File: src/rtl/load_store_unit_if.sv
// Core/RAM-facing signal bundle of the load/store unit.
// master: datapath + data RAM side; slave: the load_store_unit itself.
interface load_store_unit_if #(
    parameter int unsigned MEM_ADDR_BITS = 12
);
    logic                     req;
    logic                     we;
    logic [2:0]               funct3;
    logic [31:0]              addr;
    logic [31:0]              wdata;
    logic                     ready;
    logic                     done;
    logic                     fault;
    logic [31:0]              rdata;
    logic                     mem_en;
    logic                     mem_we;
    logic [3:0]               mem_be;
    logic [MEM_ADDR_BITS-1:0] mem_addr;
    logic [31:0]              mem_wdata;
    logic [31:0]              mem_rdata;

    modport master (
        output req, we, funct3, addr, wdata, mem_rdata,
        input  ready, done, fault, rdata, mem_en, mem_we, mem_be, mem_addr, mem_wdata
    );

    modport slave (
        input  req, we, funct3, addr, wdata, mem_rdata,
        output ready, done, fault, rdata, mem_en, mem_we, mem_be, mem_addr, mem_wdata
    );
endinterface

File: src/rtl/load_store_unit.sv
// Single-request data-memory access engine: alignment check, byte lanes,
// load extension and a one-cycle completion pulse for the control FSM.
module load_store_unit #(
    parameter int unsigned MEM_ADDR_BITS = 12,
    parameter int unsigned READ_LATENCY  = 1
) (
    input logic              clk,
    input logic              reset,
    load_store_unit_if.slave bus
);
    localparam int unsigned CNT_W = 2;
    localparam int unsigned OFF_W = 2;

    typedef enum logic [1:0] {IDLE, ACCESS, WAIT, DONE} state_t;

    state_t                   state_q, state_d;
    logic [CNT_W-1:0]         cnt_q, cnt_d;
    logic                     we_q, we_d;
    logic [2:0]               f3_q, f3_d;
    logic [OFF_W-1:0]         off_q, off_d;

    logic                     ready_q, ready_d;
    logic                     done_q, done_d;
    logic                     fault_q, fault_d;
    logic [31:0]              rdata_q, rdata_d;
    logic                     mem_en_q, mem_en_d;
    logic                     mem_we_q, mem_we_d;
    logic [3:0]               mem_be_q, mem_be_d;
    logic [MEM_ADDR_BITS-1:0] mem_addr_q, mem_addr_d;
    logic [31:0]              mem_wdata_q, mem_wdata_d;

    logic                     illegal_c;
    logic                     unused_addr_bits;

    // Address bits above the RAM word address wrap silently.
    assign unused_addr_bits = ^bus.addr[31:MEM_ADDR_BITS+2];

    assign illegal_c = (bus.funct3 == 3'b011) || (bus.funct3[2:1] == 2'b11)
                    || (bus.we && bus.funct3[2])
                    || ((bus.funct3[1:0] == 2'b01) && bus.addr[0])
                    || ((bus.funct3[1:0] == 2'b10) && (bus.addr[1:0] != 2'b00));

    function automatic logic [3:0] lane_be(input logic [2:0] f3, input logic [OFF_W-1:0] off);
        case (f3[1:0])
            2'b00:   return 4'b0001 << off;
            2'b01:   return off[1] ? 4'b1100 : 4'b0011;
            default: return 4'b1111;
        endcase
    endfunction

    function automatic logic [31:0] lane_wdata(input logic [2:0] f3, input logic [31:0] d);
        case (f3[1:0])
            2'b00:   return {4{d[7:0]}};
            2'b01:   return {2{d[15:0]}};
            default: return d;
        endcase
    endfunction

    function automatic logic [31:0] extract(input logic [2:0] f3, input logic [OFF_W-1:0] off,
                                            input logic [31:0] d);
        logic [7:0]  b;
        logic [15:0] h;
        b = d[{off, 3'b000} +: 8];
        h = off[1] ? d[31:16] : d[15:0];
        case (f3)
            3'b000:  return {{24{b[7]}}, b};
            3'b001:  return {{16{h[15]}}, h};
            3'b100:  return {24'b0, b};
            3'b101:  return {16'b0, h};
            default: return d;
        endcase
    endfunction

    // State, request latches and registered outputs.
    always_ff @(posedge clk or posedge reset) begin
        if (reset) begin
            state_q     <= IDLE;
            cnt_q       <= '0;
            we_q        <= 1'b0;
            f3_q        <= '0;
            off_q       <= '0;
            ready_q     <= 1'b1;
            done_q      <= 1'b0;
            fault_q     <= 1'b0;
            rdata_q     <= '0;
            mem_en_q    <= 1'b0;
            mem_we_q    <= 1'b0;
            mem_be_q    <= '0;
            mem_addr_q  <= '0;
            mem_wdata_q <= '0;
        end else begin
            state_q     <= state_d;
            cnt_q       <= cnt_d;
            we_q        <= we_d;
            f3_q        <= f3_d;
            off_q       <= off_d;
            ready_q     <= ready_d;
            done_q      <= done_d;
            fault_q     <= fault_d;
            rdata_q     <= rdata_d;
            mem_en_q    <= mem_en_d;
            mem_we_q    <= mem_we_d;
            mem_be_q    <= mem_be_d;
            mem_addr_q  <= mem_addr_d;
            mem_wdata_q <= mem_wdata_d;
        end
    end

    // Next state, latency counter and request latches.
    always_comb begin
        state_d = state_q;
        cnt_d   = cnt_q;
        we_d    = we_q;
        f3_d    = f3_q;
        off_d   = off_q;
        case (state_q)
            IDLE: begin
                if (bus.req) begin
                    we_d    = bus.we;
                    f3_d    = bus.funct3;
                    off_d   = bus.addr[OFF_W-1:0];
                    state_d = illegal_c ? DONE : ACCESS;
                end
            end
            ACCESS: begin
                if (we_q) begin
                    state_d = DONE;
                end else begin
                    state_d = WAIT;
                    cnt_d   = CNT_W'(READ_LATENCY - 1);
                end
            end
            WAIT: begin
                if (cnt_q == '0) state_d = DONE;
                else             cnt_d   = cnt_q - CNT_W'(1);
            end
            DONE:    state_d = IDLE;
            default: state_d = IDLE;
        endcase
    end

    // Next values of the registered outputs, decoded from the next state.
    always_comb begin
        ready_d     = (state_d == IDLE);
        done_d      = (state_d == DONE);
        mem_en_d    = (state_d == ACCESS);
        mem_we_d    = (state_d == ACCESS) && we_d;
        fault_d     = fault_q;
        rdata_d     = rdata_q;
        mem_be_d    = mem_be_q;
        mem_addr_d  = mem_addr_q;
        mem_wdata_d = mem_wdata_q;
        // Only an IDLE->DONE hop is a faulted request; fault holds between dones.
        if (state_d == DONE) fault_d = (state_q == IDLE) ? illegal_c : 1'b0;
        if ((state_q == WAIT) && (cnt_q == '0)) rdata_d = extract(f3_q, off_q, bus.mem_rdata);
        if ((state_q == IDLE) && bus.req) begin
            mem_be_d    = lane_be(bus.funct3, bus.addr[OFF_W-1:0]);
            mem_addr_d  = bus.addr[MEM_ADDR_BITS+1:2];
            mem_wdata_d = lane_wdata(bus.funct3, bus.wdata);
        end
    end

    assign bus.ready     = ready_q;
    assign bus.done      = done_q;
    assign bus.fault     = fault_q;
    assign bus.rdata     = rdata_q;
    assign bus.mem_en    = mem_en_q;
    assign bus.mem_we    = mem_we_q;
    assign bus.mem_be    = mem_be_q;
    assign bus.mem_addr  = mem_addr_q;
    assign bus.mem_wdata = mem_wdata_q;
endmodule

File: src/flat_wrapper.sv
// flat-port wrapper written by rule: the top's interface ports become plain ports
module load_store_unit_flat 
#(
    parameter int unsigned MEM_ADDR_BITS = 12,
    parameter int unsigned READ_LATENCY  = 1
)
  (clk, reset, bus_req, bus_we, bus_funct3, bus_addr, bus_wdata, bus_mem_rdata, bus_ready, bus_done, bus_fault, bus_rdata, bus_mem_en, bus_mem_we, bus_mem_be, bus_mem_addr, bus_mem_wdata);
  load_store_unit_if #(.MEM_ADDR_BITS(MEM_ADDR_BITS)) bus_i ();
  input logic clk;
  input logic reset;
  input wire logic [$bits(bus_i.req)-1:0] bus_req;
  input wire logic [$bits(bus_i.we)-1:0] bus_we;
  input wire logic [$bits(bus_i.funct3)-1:0] bus_funct3;
  input wire logic [$bits(bus_i.addr)-1:0] bus_addr;
  input wire logic [$bits(bus_i.wdata)-1:0] bus_wdata;
  input wire logic [$bits(bus_i.mem_rdata)-1:0] bus_mem_rdata;
  output wire logic [$bits(bus_i.ready)-1:0] bus_ready;
  output wire logic [$bits(bus_i.done)-1:0] bus_done;
  output wire logic [$bits(bus_i.fault)-1:0] bus_fault;
  output wire logic [$bits(bus_i.rdata)-1:0] bus_rdata;
  output wire logic [$bits(bus_i.mem_en)-1:0] bus_mem_en;
  output wire logic [$bits(bus_i.mem_we)-1:0] bus_mem_we;
  output wire logic [$bits(bus_i.mem_be)-1:0] bus_mem_be;
  output wire logic [$bits(bus_i.mem_addr)-1:0] bus_mem_addr;
  output wire logic [$bits(bus_i.mem_wdata)-1:0] bus_mem_wdata;
  assign bus_i.req = bus_req;
  assign bus_i.we = bus_we;
  assign bus_i.funct3 = bus_funct3;
  assign bus_i.addr = bus_addr;
  assign bus_i.wdata = bus_wdata;
  assign bus_i.mem_rdata = bus_mem_rdata;
  assign bus_ready = bus_i.ready;
  assign bus_done = bus_i.done;
  assign bus_fault = bus_i.fault;
  assign bus_rdata = bus_i.rdata;
  assign bus_mem_en = bus_i.mem_en;
  assign bus_mem_we = bus_i.mem_we;
  assign bus_mem_be = bus_i.mem_be;
  assign bus_mem_addr = bus_i.mem_addr;
  assign bus_mem_wdata = bus_i.mem_wdata;
  load_store_unit #(.MEM_ADDR_BITS(MEM_ADDR_BITS), .READ_LATENCY(READ_LATENCY)) u_core (.clk(clk), .reset(reset), .bus(bus_i));
endmodule
File: config.mk
export PLATFORM = asap7
export DESIGN_NAME = load_store_unit_flat
export DESIGN_NICKNAME = d
export VERILOG_FILES = /design/src/rtl/load_store_unit_if.sv /design/src/rtl/load_store_unit.sv /design/src/flat_wrapper.sv
export SDC_FILE = /design/constraint.sdc
export NUM_CORES = 1
export LEC_CHECK = 0
export ABC_AREA = 1
export BUFFER_PORTS_ARGS = -buffer_cell BUFx2_ASAP7_75t_R
export CAP_MARGIN = 25
export CORE_MARGIN = 0.75
export CORE_UTILIZATION = 53
export CORNER = BC
export CTS_CLUSTER_DIAMETER = 30
export DETAILED_ROUTE_END_ITERATION = 7
export HOLD_SLACK_MARGIN = 15.0
export PLACE_DENSITY_LB_ADDON = 0.08
export SETUP_SLACK_MARGIN = 15.0
export SLEW_MARGIN = 30
export SYNTH_ARGS = -nofsm -noshare
export SYNTH_HDL_FRONTEND = slang
export SYNTH_SLANG_ARGS = --single-unit
File: constraint.sdc
# times in ps, capacitances in fF
create_clock -name clk -period 430 [get_ports clk]
set_input_delay 129 -clock clk [delete_from_list [all_inputs] [get_ports clk]]
set_output_delay 129 -clock clk [all_outputs]
set_load 0.5 [all_outputs]
==> results of run 1 <==
==> routing by layer <==
metal | up-vias | wire length, µm | global-route usage
M1 | 2188 | - | -
M3 | 368 | 749 | 0.209
M6 | 0 | 0 | 0
M5 | 0 | 74 | 0.0409
M2 | 3053 | 591 | 0.247
M7 | - | 0 | 0
M4 | 82 | 196 | 0.0404
==> critical path, stage by stage (launching register included) <==
cell and delay (ps):
DFFASRHQNx1 62, INVx1 19, NOR2x2 16, NAND3x2 61
BUFx3 51, AOI211x1 19, AOI21x1 11
==> cell usage after synthesis (all sizes together) <==
cell	n	share of area
AOI21	44	0.066
OAI21	18	0.027
NAND2	52	0.060
AND3	3	0.0034
NOR3	1	0.0021
OR3	3	0.0034
NOR2	41	0.047
INV	126	0.073
AND4	1	0.0013
AOI211	10	0.022
AO22	8	0.013
AO221	2	0.0037
OR2	1	0.0011
OA21	14	0.018
AND2	45	0.050
TIEHI	1	0.00056
AOI22	31	0.058
BUF	26	0.028
DFFASRHQN	95	0.46
AO21	37	0.041
NAND3	7	0.019
==> where the power goes <==
group / switching [mW] / total, mW / internal [mW]
sequential: 0.130 / 0.712 / 0.582
clock: 0.120 / 0.205 / 0.0844
combinational: 0.536 / 1.02 / 0.487
total: 0.786 / 1.94 / 1.15
==> area by class of cell <==
class                      instances  share of cell area
clock buffer                      11              0.0136
clock inverter                     5             0.00463
inverter                         126              0.0583
multi-input combinational        318               0.352
sequential                        95               0.369
tap                               88              0.0263
tie                               95              0.0426
timing repair buffer             174               0.133
==> worst paths after layout <==
kind	cells past startpoint	from	endpoint
max	6	u_core.state_q[0]	u_core.bus.rdata[14]
min	1	u_core.bus.rdata[0]	u_core.bus.rdata[0]
max reg2reg	6	u_core.state_q[0]	u_core.bus.rdata[14]
min reg2reg	1	u_core.bus.rdata[0]	u_core.bus.rdata[0]
max in group asynchronous	3	reset	u_core.bus.rdata[28]
min in group asynchronous	2	reset	u_core.bus.mem_be[1]
==> cells in the final DEF (no fill, tap or decap), drive strengths merged <==
master	Yosys	final
TIEHI	1	95
AOI21	44	44
AND4	1	1
AND3	3	3
AO221	2	2
NAND2	52	52
AOI211	10	10
NOR2	41	41
OA21	14	14
DFFASRHQN	95	95
BUF	26	185
AO22	8	8
OAI21	18	18
OR2	1	1
AO21	37	37
NOR3	1	1
AOI22	31	31
AND2	45	45
NAND3	7	7
OR3	3	3
INV	126	131
==> registers in the layout (all words and copies together), names as in the netlist <==
signal / flops
u_core.f3_q: 3
u_core.bus.mem_we: 1
u_core.cnt_q: 2
u_core.bus.mem_en: 1
u_core.bus.ready: 1
u_core.bus.mem_addr: 12
u_core.bus.mem_be: 4
u_core.we_q: 1
u_core.bus.mem_wdata: 32
u_core.state_q: 2
u_core.off_q: 2
u_core.bus.fault: 1
u_core.bus.rdata: 32
u_core.bus.done: 1
==> cell families (layout without fill, tap and decap cells) <==
logic type / count (synthesis) / in the layout / share of synthesized area
compound gates: 164 / 164 / 0.249
simple gates: 154 / 154 / 0.189
buf+inv: 152 / 316 / 0.101
flops: 95 / 95 / 0.461
other cells: 1 / 95 / 0.000559
==> qor.yml, run 1 <==
drc: 0
drive_gt1_frac: 0.323
via_count: 5691
leakagePower_nw: 44.6
start_util: 0.544
detail_route.wl_per_cell_um: 1.77
dp_hpwl_um: 1230
path_class: "reg -> reg"
core_um2: 144
rsz0062_at_grt: "no"
die_x_um: 13.6
ant_nets: 0
hold_viol: 0
die_h_um: 13.6
yosysWarningCount: 1
portBuffers: 169
grt_usage: 0.109
post-place-ws_ps: 129
io_pins: 188
fillers: 813
stdcell_area_um2: 97.6
synthCells: 566
status: "finished clean"
holdWs_ps: 40.1
skew_ps: 3.61
power_mw: 1.94
multi_input_area_um2: 34.4
clockBufferDepth: 2
fin_util: 0.679
fin_ws_ps: 149
r2r_setup_slack_ps: 149
period_share: 0.654
fmax_mhz: 3550
dieArea_um2: 186
syn_to_final_growth_pct: 24.8
yosysUniqueCellTypes: 29
finalMaxSlewViolations: 0
worstMarginPinSlew_ps: 193
min_period_ps: 281
first_global_vias: 5426
gp_congestion: 0.560
synth-seq-cells: 95
end_kind: "register"
rows: 44
cts_tree: "built"
stdcell_count: 912
startpoint_type: "register"
power_density_mw_per_mm2: 19900
critical_path.max_fanout: 36
cp_data_arrival_time_ps: 317
ff_latch_area_um2: 36.0
tns_ps: 0
cts.repair.resized: 0
place_inst: 896
ir_drop_mv: 4.39
critPathRequiredTime_ps: 466
n_antenna_cell: 0
htree_num_levels: 3
viasPerCell: 6.24
final_net_count: 922
grt_pass1_wl_um: 2540
hp-class: "reg -> reg"
setup_viol: 0
cts-root-buf: "BUFx4"
grt_max_degree: 76
cap_violations: 0
clk_transition_reported_paths_ps: 23
postSynthAreaPerCell_um2: 0.138
totalWireLength_um: 1610
clk_latency_ps: 50
syn-cell-area_um2: 78.2
grt_overflow: 0
postCtsSetupBuffers: 0
yosysSeqAreaShare: 0.461
place_area_um2: 95.8
cts-hold-fix-buffers: 0
drtIter0Drc: 105
cts.sinks: 95
first_pass_iters: 4
relSlewSlack: 0.397
cts_buffers: 9
(Power assumes the default switching activity.)
==> run 2, diff against run 1 <==
==> constraint.sdc (replaced) <==
# times in ps, capacitances in fF
create_clock -name clk -period 280 [get_ports clk]
set_input_delay 84 -clock clk [delete_from_list [all_inputs] [get_ports clk]]
set_output_delay 84 -clock clk [all_outputs]
set_load 0.5 [all_outputs]
==> qor.yml, run 2 (synthesized netlist as in run 1, its figures left out) <==
status: "finished clean"
first_global_vias: 5572  # +2.7%
syn_to_final_growth_pct: 25.2
layout_common_cells: "BUFx2 (171), INVx1 (119), DFFASRHQNx1 (95), TIEHIx1 (95), NAND2x1 (49)"
hold_viol: 0  # unchanged
ant_nets: 0  # unchanged
grt_overflow: 0  # unchanged
rows: 44  # unchanged
combPwrFrac: 0.545  # +0.018
cp_data_arrival_time_ps: 260  # -57 ps
min_period_ps: 225  # -56.1 ps
cts_buffers: 9  # unchanged
hp-class: "reg -> reg"
totalWireLength_um: 1600  # -0.50%
n_antenna_cell: 0  # unchanged
cts-hold-fix-buffers: 0  # unchanged
cts-root-buf: "BUFx4"
period_share: 0.804  # +0.150
viasPerCell: 6.21  # -0.55%
io_pins: 188  # unchanged
htree_num_levels: 3  # unchanged
rsz0062_at_grt: "no"
grt_max_degree: 47  # -38%
power_density_mw_per_mm2: 30000  # +51%
grt_usage: 0.109  # +0.000539
postCtsSetupBuffers: 0  # unchanged
final_common_cell: "BUFx2"
clk_latency_ps: 48  # -2 ps
switching_share: 0.404  # -0.00146
skew_ps: 2.76  # -0.856 ps
cts_tree: "built"
clk_transition_reported_paths_ps: 19  # -4 ps
start_util: 0.544  # unchanged
detail_route.wl_per_cell_um: 1.75  # -1.0%
gp_congestion: 0.561  # +0.21%
critPathRequiredTime_ps: 315  # -151 ps
first_pass_iters: 3  # -1
drive_gt1_frac: 0.327  # +0.00408
via_count: 5691  # unchanged
relSlewSlack: 0.690  # +0.294
tns_ps: 0  # unchanged
final_net_count: 930  # +0.87%
ir_drop_mv: 7.29  # +66%
drc: 0  # unchanged
power.share.clock: 0.093  # -0.013
cts.sinks: 95  # unchanged
leakagePower_nw: 45.1  # +1.1%
setup_viol: 0  # unchanged
p_switching_mw: 1.19  # +51%
drtIter0Drc: 99  # -5.7%
die_x_um: 13.6  # unchanged
intPower_mw: 1.75  # +52%
startpoint_type: "register"
core_um2: 144  # unchanged
dieArea_um2: 186  # unchanged
clockBufferDepth: 2  # unchanged
fin_util: 0.682  # +0.00243
fmax_mhz: 4440  # +25%
dp_hpwl_um: 1250  # +2.1%
portBuffers: 169  # unchanged
path_class: "reg -> reg"
die_h_um: 13.6  # unchanged
power_frac_seq: 0.362  # -0.005
grt_pass1_wl_um: 2570  # +0.90%
end_kind: "register"
cap_violations: 0  # unchanged
critical_path.max_fanout: 22  # -39%
cts.repair.resized: 0  # unchanged
worstMarginPinSlew_ps: 99.1  # -94.0 ps
finalMaxSlewViolations: 0  # unchanged
[run 2: path summary, 6_finish.rpt]
check	from	endpoint	slack [ps]	cells after the start
setup / recovery	u_core.state_q[0]	u_core.bus.rdata[21]	55	6
hold / removal	u_core.bus.rdata[0]	u_core.bus.rdata[0]	40	1
setup reg to reg	u_core.state_q[0]	u_core.bus.rdata[21]	55	6
hold reg to reg	u_core.bus.rdata[0]	u_core.bus.rdata[0]	40	1
max in group asynchronous	reset	u_core.bus.mem_addr[9]	169	3
min in group asynchronous	reset	u_core.bus.mem_en	46	2
[run 2: metrics by stage]
step | instance area, µm² | hold slack, ps | setup slack (ps) | std cells | power (mW)
2_1_floorplan | 82.3 | 38.1 | 69.5 | 660 | 2.29
3_3_place_gp | 96.6 | 39.5 | 51.0 | 904 | 2.66
3_5_place_dp | 96.6 | 39.5 | 50.7 | 904 | 2.69
4_1_cts | 97.9 | 40.0 | 58.0 | 917 | 2.95
5_1_grt | 97.9 | 41.0 | 44.8 | 917 | 3.05
6_report | 97.9 | 40.1 | 54.8 | 917 | 2.94
[run 2: cell type report]
type,instances,area (µm²)
flip-flops and latches,95,36.0
inverters,126,5.69
fillers,795,45.8
clock inverters,1,0.0729
tie cells,95,4.16
multi-input cells,318,34.4
repair buffers,182,13.7
well taps,88,2.57
clock buffers,12,1.30
[run 2: critical path, cell delays in order (launching register included)]
cell	delay (ps)
DFFASRHQNx1	61
INVx1	19
NOR2x2	16
NAND3x2	46
INVx2	30
OA21x2	22
AOI21x1	8
[run 2: layer usage]
| layer | wire (µm) | global-route usage | vias to the layer above |
|---|---|---|---|
| M1 | - | - | 2201 |
| M2 | 568 | 0.244 | 3017 |
| M3 | 767 | 0.216 | 385 |
| M4 | 194 | 0.0387 | 88 |
| M5 | 73 | 0.0400 | 0 |
| M6 | 0 | 0 | 0 |
| M7 | 0 | 0 | - |
[run 2: power groups by stage]
stage          clock [mW]  combinational, mW  sequential [mW]
2_1_floorplan           0               1.24             1.05
3_3_place_gp            0               1.59             1.07
3_5_place_dp            0               1.61             1.08
4_1_cts             0.276               1.61             1.06
5_1_grt             0.288               1.69             1.08
6_report            0.273               1.60             1.06
==> run 3, diff against run 2 <==
==> constraint.sdc (replaced) <==
# times in ps, capacitances in fF
create_clock -name clk -period 210 [get_ports clk]
set_input_delay 63 -clock clk [delete_from_list [all_inputs] [get_ports clk]]
set_output_delay 63 -clock clk [all_outputs]
set_load 0.5 [all_outputs]
==> qor.yml, run 3 (synthesized netlist as in run 1, its figures left out) <==
core_um2: 144  # unchanged
min_period_ps: 186  # -39.0 ps
rsz0062_at_grt: "no"
io_pins: 188  # unchanged
drtIter0Drc: 110  # +11%
power_mw: 4.00  # +36%
period_share: 0.887  # +0.0826
ir_drop_mv: 9.35  # +28%
final_net_count: 939  # +0.97%
end_kind: "register"
rows: 44  # unchanged
critPathRequiredTime_ps: 246  # -69 ps
ant_nets: 0  # unchanged
start_util: 0.544  # unchanged
dp_hpwl_um: 1310  # +4.2%
place_inst: 912  # +0.88%
cts-root-buf: "BUFx4"
stdcell_count: 929  # +1.3%
power_density_mw_per_mm2: 40300  # +34%
first_global_vias: 5628  # +1.0%
holdWs_ps: 24.1  # -16.0 ps
die_h_um: 13.6  # unchanged
clk_latency_ps: 49  # about the same
fin_ws_ps: 23.7  # -31.0 ps
finalMaxSlewViolations: 0  # unchanged
cpMaxStageDelayCell: "DFFASRHQNx1"
path_class: "reg -> reg"
viasPerCell: 6.22  # +0.27%
worstMarginPinSlew_ps: 74.5  # -24.5 ps
grt_overflow: 0  # unchanged
clk_transition_reported_paths_ps: 22  # +2 ps
cts_tree: "built"
dieArea_um2: 186  # unchanged
cts.sinks: 95  # unchanged
post-place-ws_ps: 16.7  # -34.0 ps
skew_ps: 3.08  # +0.328 ps
hp-class: "in -> reg"
relSlewSlack: 0.767  # +0.0766
drc: 0  # unchanged
leakagePower_nw: 46.5  # +3.0%
gp_congestion: 0.558  # -0.66%
detail_route.wl_per_cell_um: 1.75  # +0.25%
syn_to_final_growth_pct: 27.0
crit_chain: "INVx1 -> NAND2x2 -> NOR2x2 -> INVx2 -> NAND2x1 -> NOR2x1 -> OAI21x1"
critical_path.max_fanout: 5  # -77%
cts_buffers: 9  # unchanged
startpoint_type: "register"
grt_pass1_wl_um: 2610  # +1.6%
cts-hold-fix-buffers: 0  # unchanged
die_x_um: 13.6  # unchanged
final_common_cell: "BUFx2"
grt_usage: 0.111  # +0.00170
hold_viol: 0  # unchanged
slowest_delay_ps: 49  # -12 ps
grt_max_degree: 34  # -28%
setup_viol: 0  # unchanged
cp_num_buf_inv: 2  # unchanged
layout_common_cells: "BUFx2 (170), INVx1 (119), DFFASRHQNx1 (95), TIEHIx1 (95), NAND2x1 (48)"
cp_data_arrival_time_ps: 222  # -38 ps
crit_family: "simple AND/OR/NAND/NOR gates"
portBuffers: 169  # unchanged
totalWireLength_um: 1630  # +1.6%
first_pass_iters: 3  # unchanged
cap_violations: 0  # unchanged
status: "finished clean"
htree_num_levels: 3  # unchanged
fmax_mhz: 5370  # +21%
n_antenna_cell: 0  # unchanged
via_count: 5781  # +1.6%
tns_ps: 0  # unchanged
clockBufferDepth: 2  # unchanged
drive_gt1_frac: 0.338  # +0.0108
==> run 3: cell count changes in the layout (fill, tap and decap cells not counted) <==
cell	previous run	this run
INVx5	1	2
INVx4	0	2
NAND2x2	3	4
BUFx8	0	2
BUFx12	1	0
BUFx3	8	14
BUFx6f	5	8
BUFx2	171	170
NAND2x1	49	48
==> run 3: timing repair <==
action	CTS	global route
endpoints found under the setup margin	4	4
setup buffers	1	0
resized for setup	0	1
==> run 3: metal layers <==
metal  track usage  routed length [µm]  share of wire
M3           0.223                 788           0.48
M6               0                   0              0
M4          0.0402                 196           0.12
M2           0.243                 563           0.35
M7               0                   0              0
M5          0.0400                  78          0.048
==> run 3: per-stage QoR <==
step | cell area (µm²) | util
final | 99.3 | 0.691
after global routing | 99.3 | 0.691
after CTS | 99.2 | 0.690
after detailed placement | 97.4 | 0.678
after global placement | 97.4 | 0.678
after floorplan | 82.3 | -
==> run 3: report_power, final <==
| part | leakage [nW] | switching (mW) | internal [mW] | total (mW) |
|---|---|---|---|---|
| Sequential | 11.2 | 0.223 | 1.19 | 1.41 |
| Combinational | 33.9 | 1.16 | 1.02 | 2.18 |
| Clock | 1.29 | 0.237 | 0.164 | 0.401 |
| Total | 46.5 | 1.62 | 2.38 | 4.00 |
==> run 3: final cells by class <==
| cell class | count | area, µm² |
|---|---|---|
| clock buffers | 12 | 1.34 |
| multi-input cells | 318 | 34.5 |
| flip-flops and latches | 95 | 36.0 |
| repair buffers | 191 | 14.7 |
| fillers | 810 | 44.4 |
| well taps | 88 | 2.57 |
| tie cells | 95 | 4.16 |
| clock inverters | 4 | 0.350 |
| inverters | 126 | 5.69 |
==> run 3: final timing paths <==
check	to	slack, ps	cells past startpoint	start
max	u_core.bus.rdata[2]	24	7	u_core.off_q[0]
min	u_core.bus.mem_addr[2]	24	2	bus_addr[4]
max reg2reg	u_core.bus.rdata[2]	24	7	u_core.off_q[0]
min reg2reg	u_core.bus.mem_be[0]	40	1	u_core.bus.mem_be[0]
max in group asynchronous	u_core.bus.mem_wdata[0]	126	3	reset
min in group asynchronous	u_core.bus.mem_addr[5]	26	2	reset
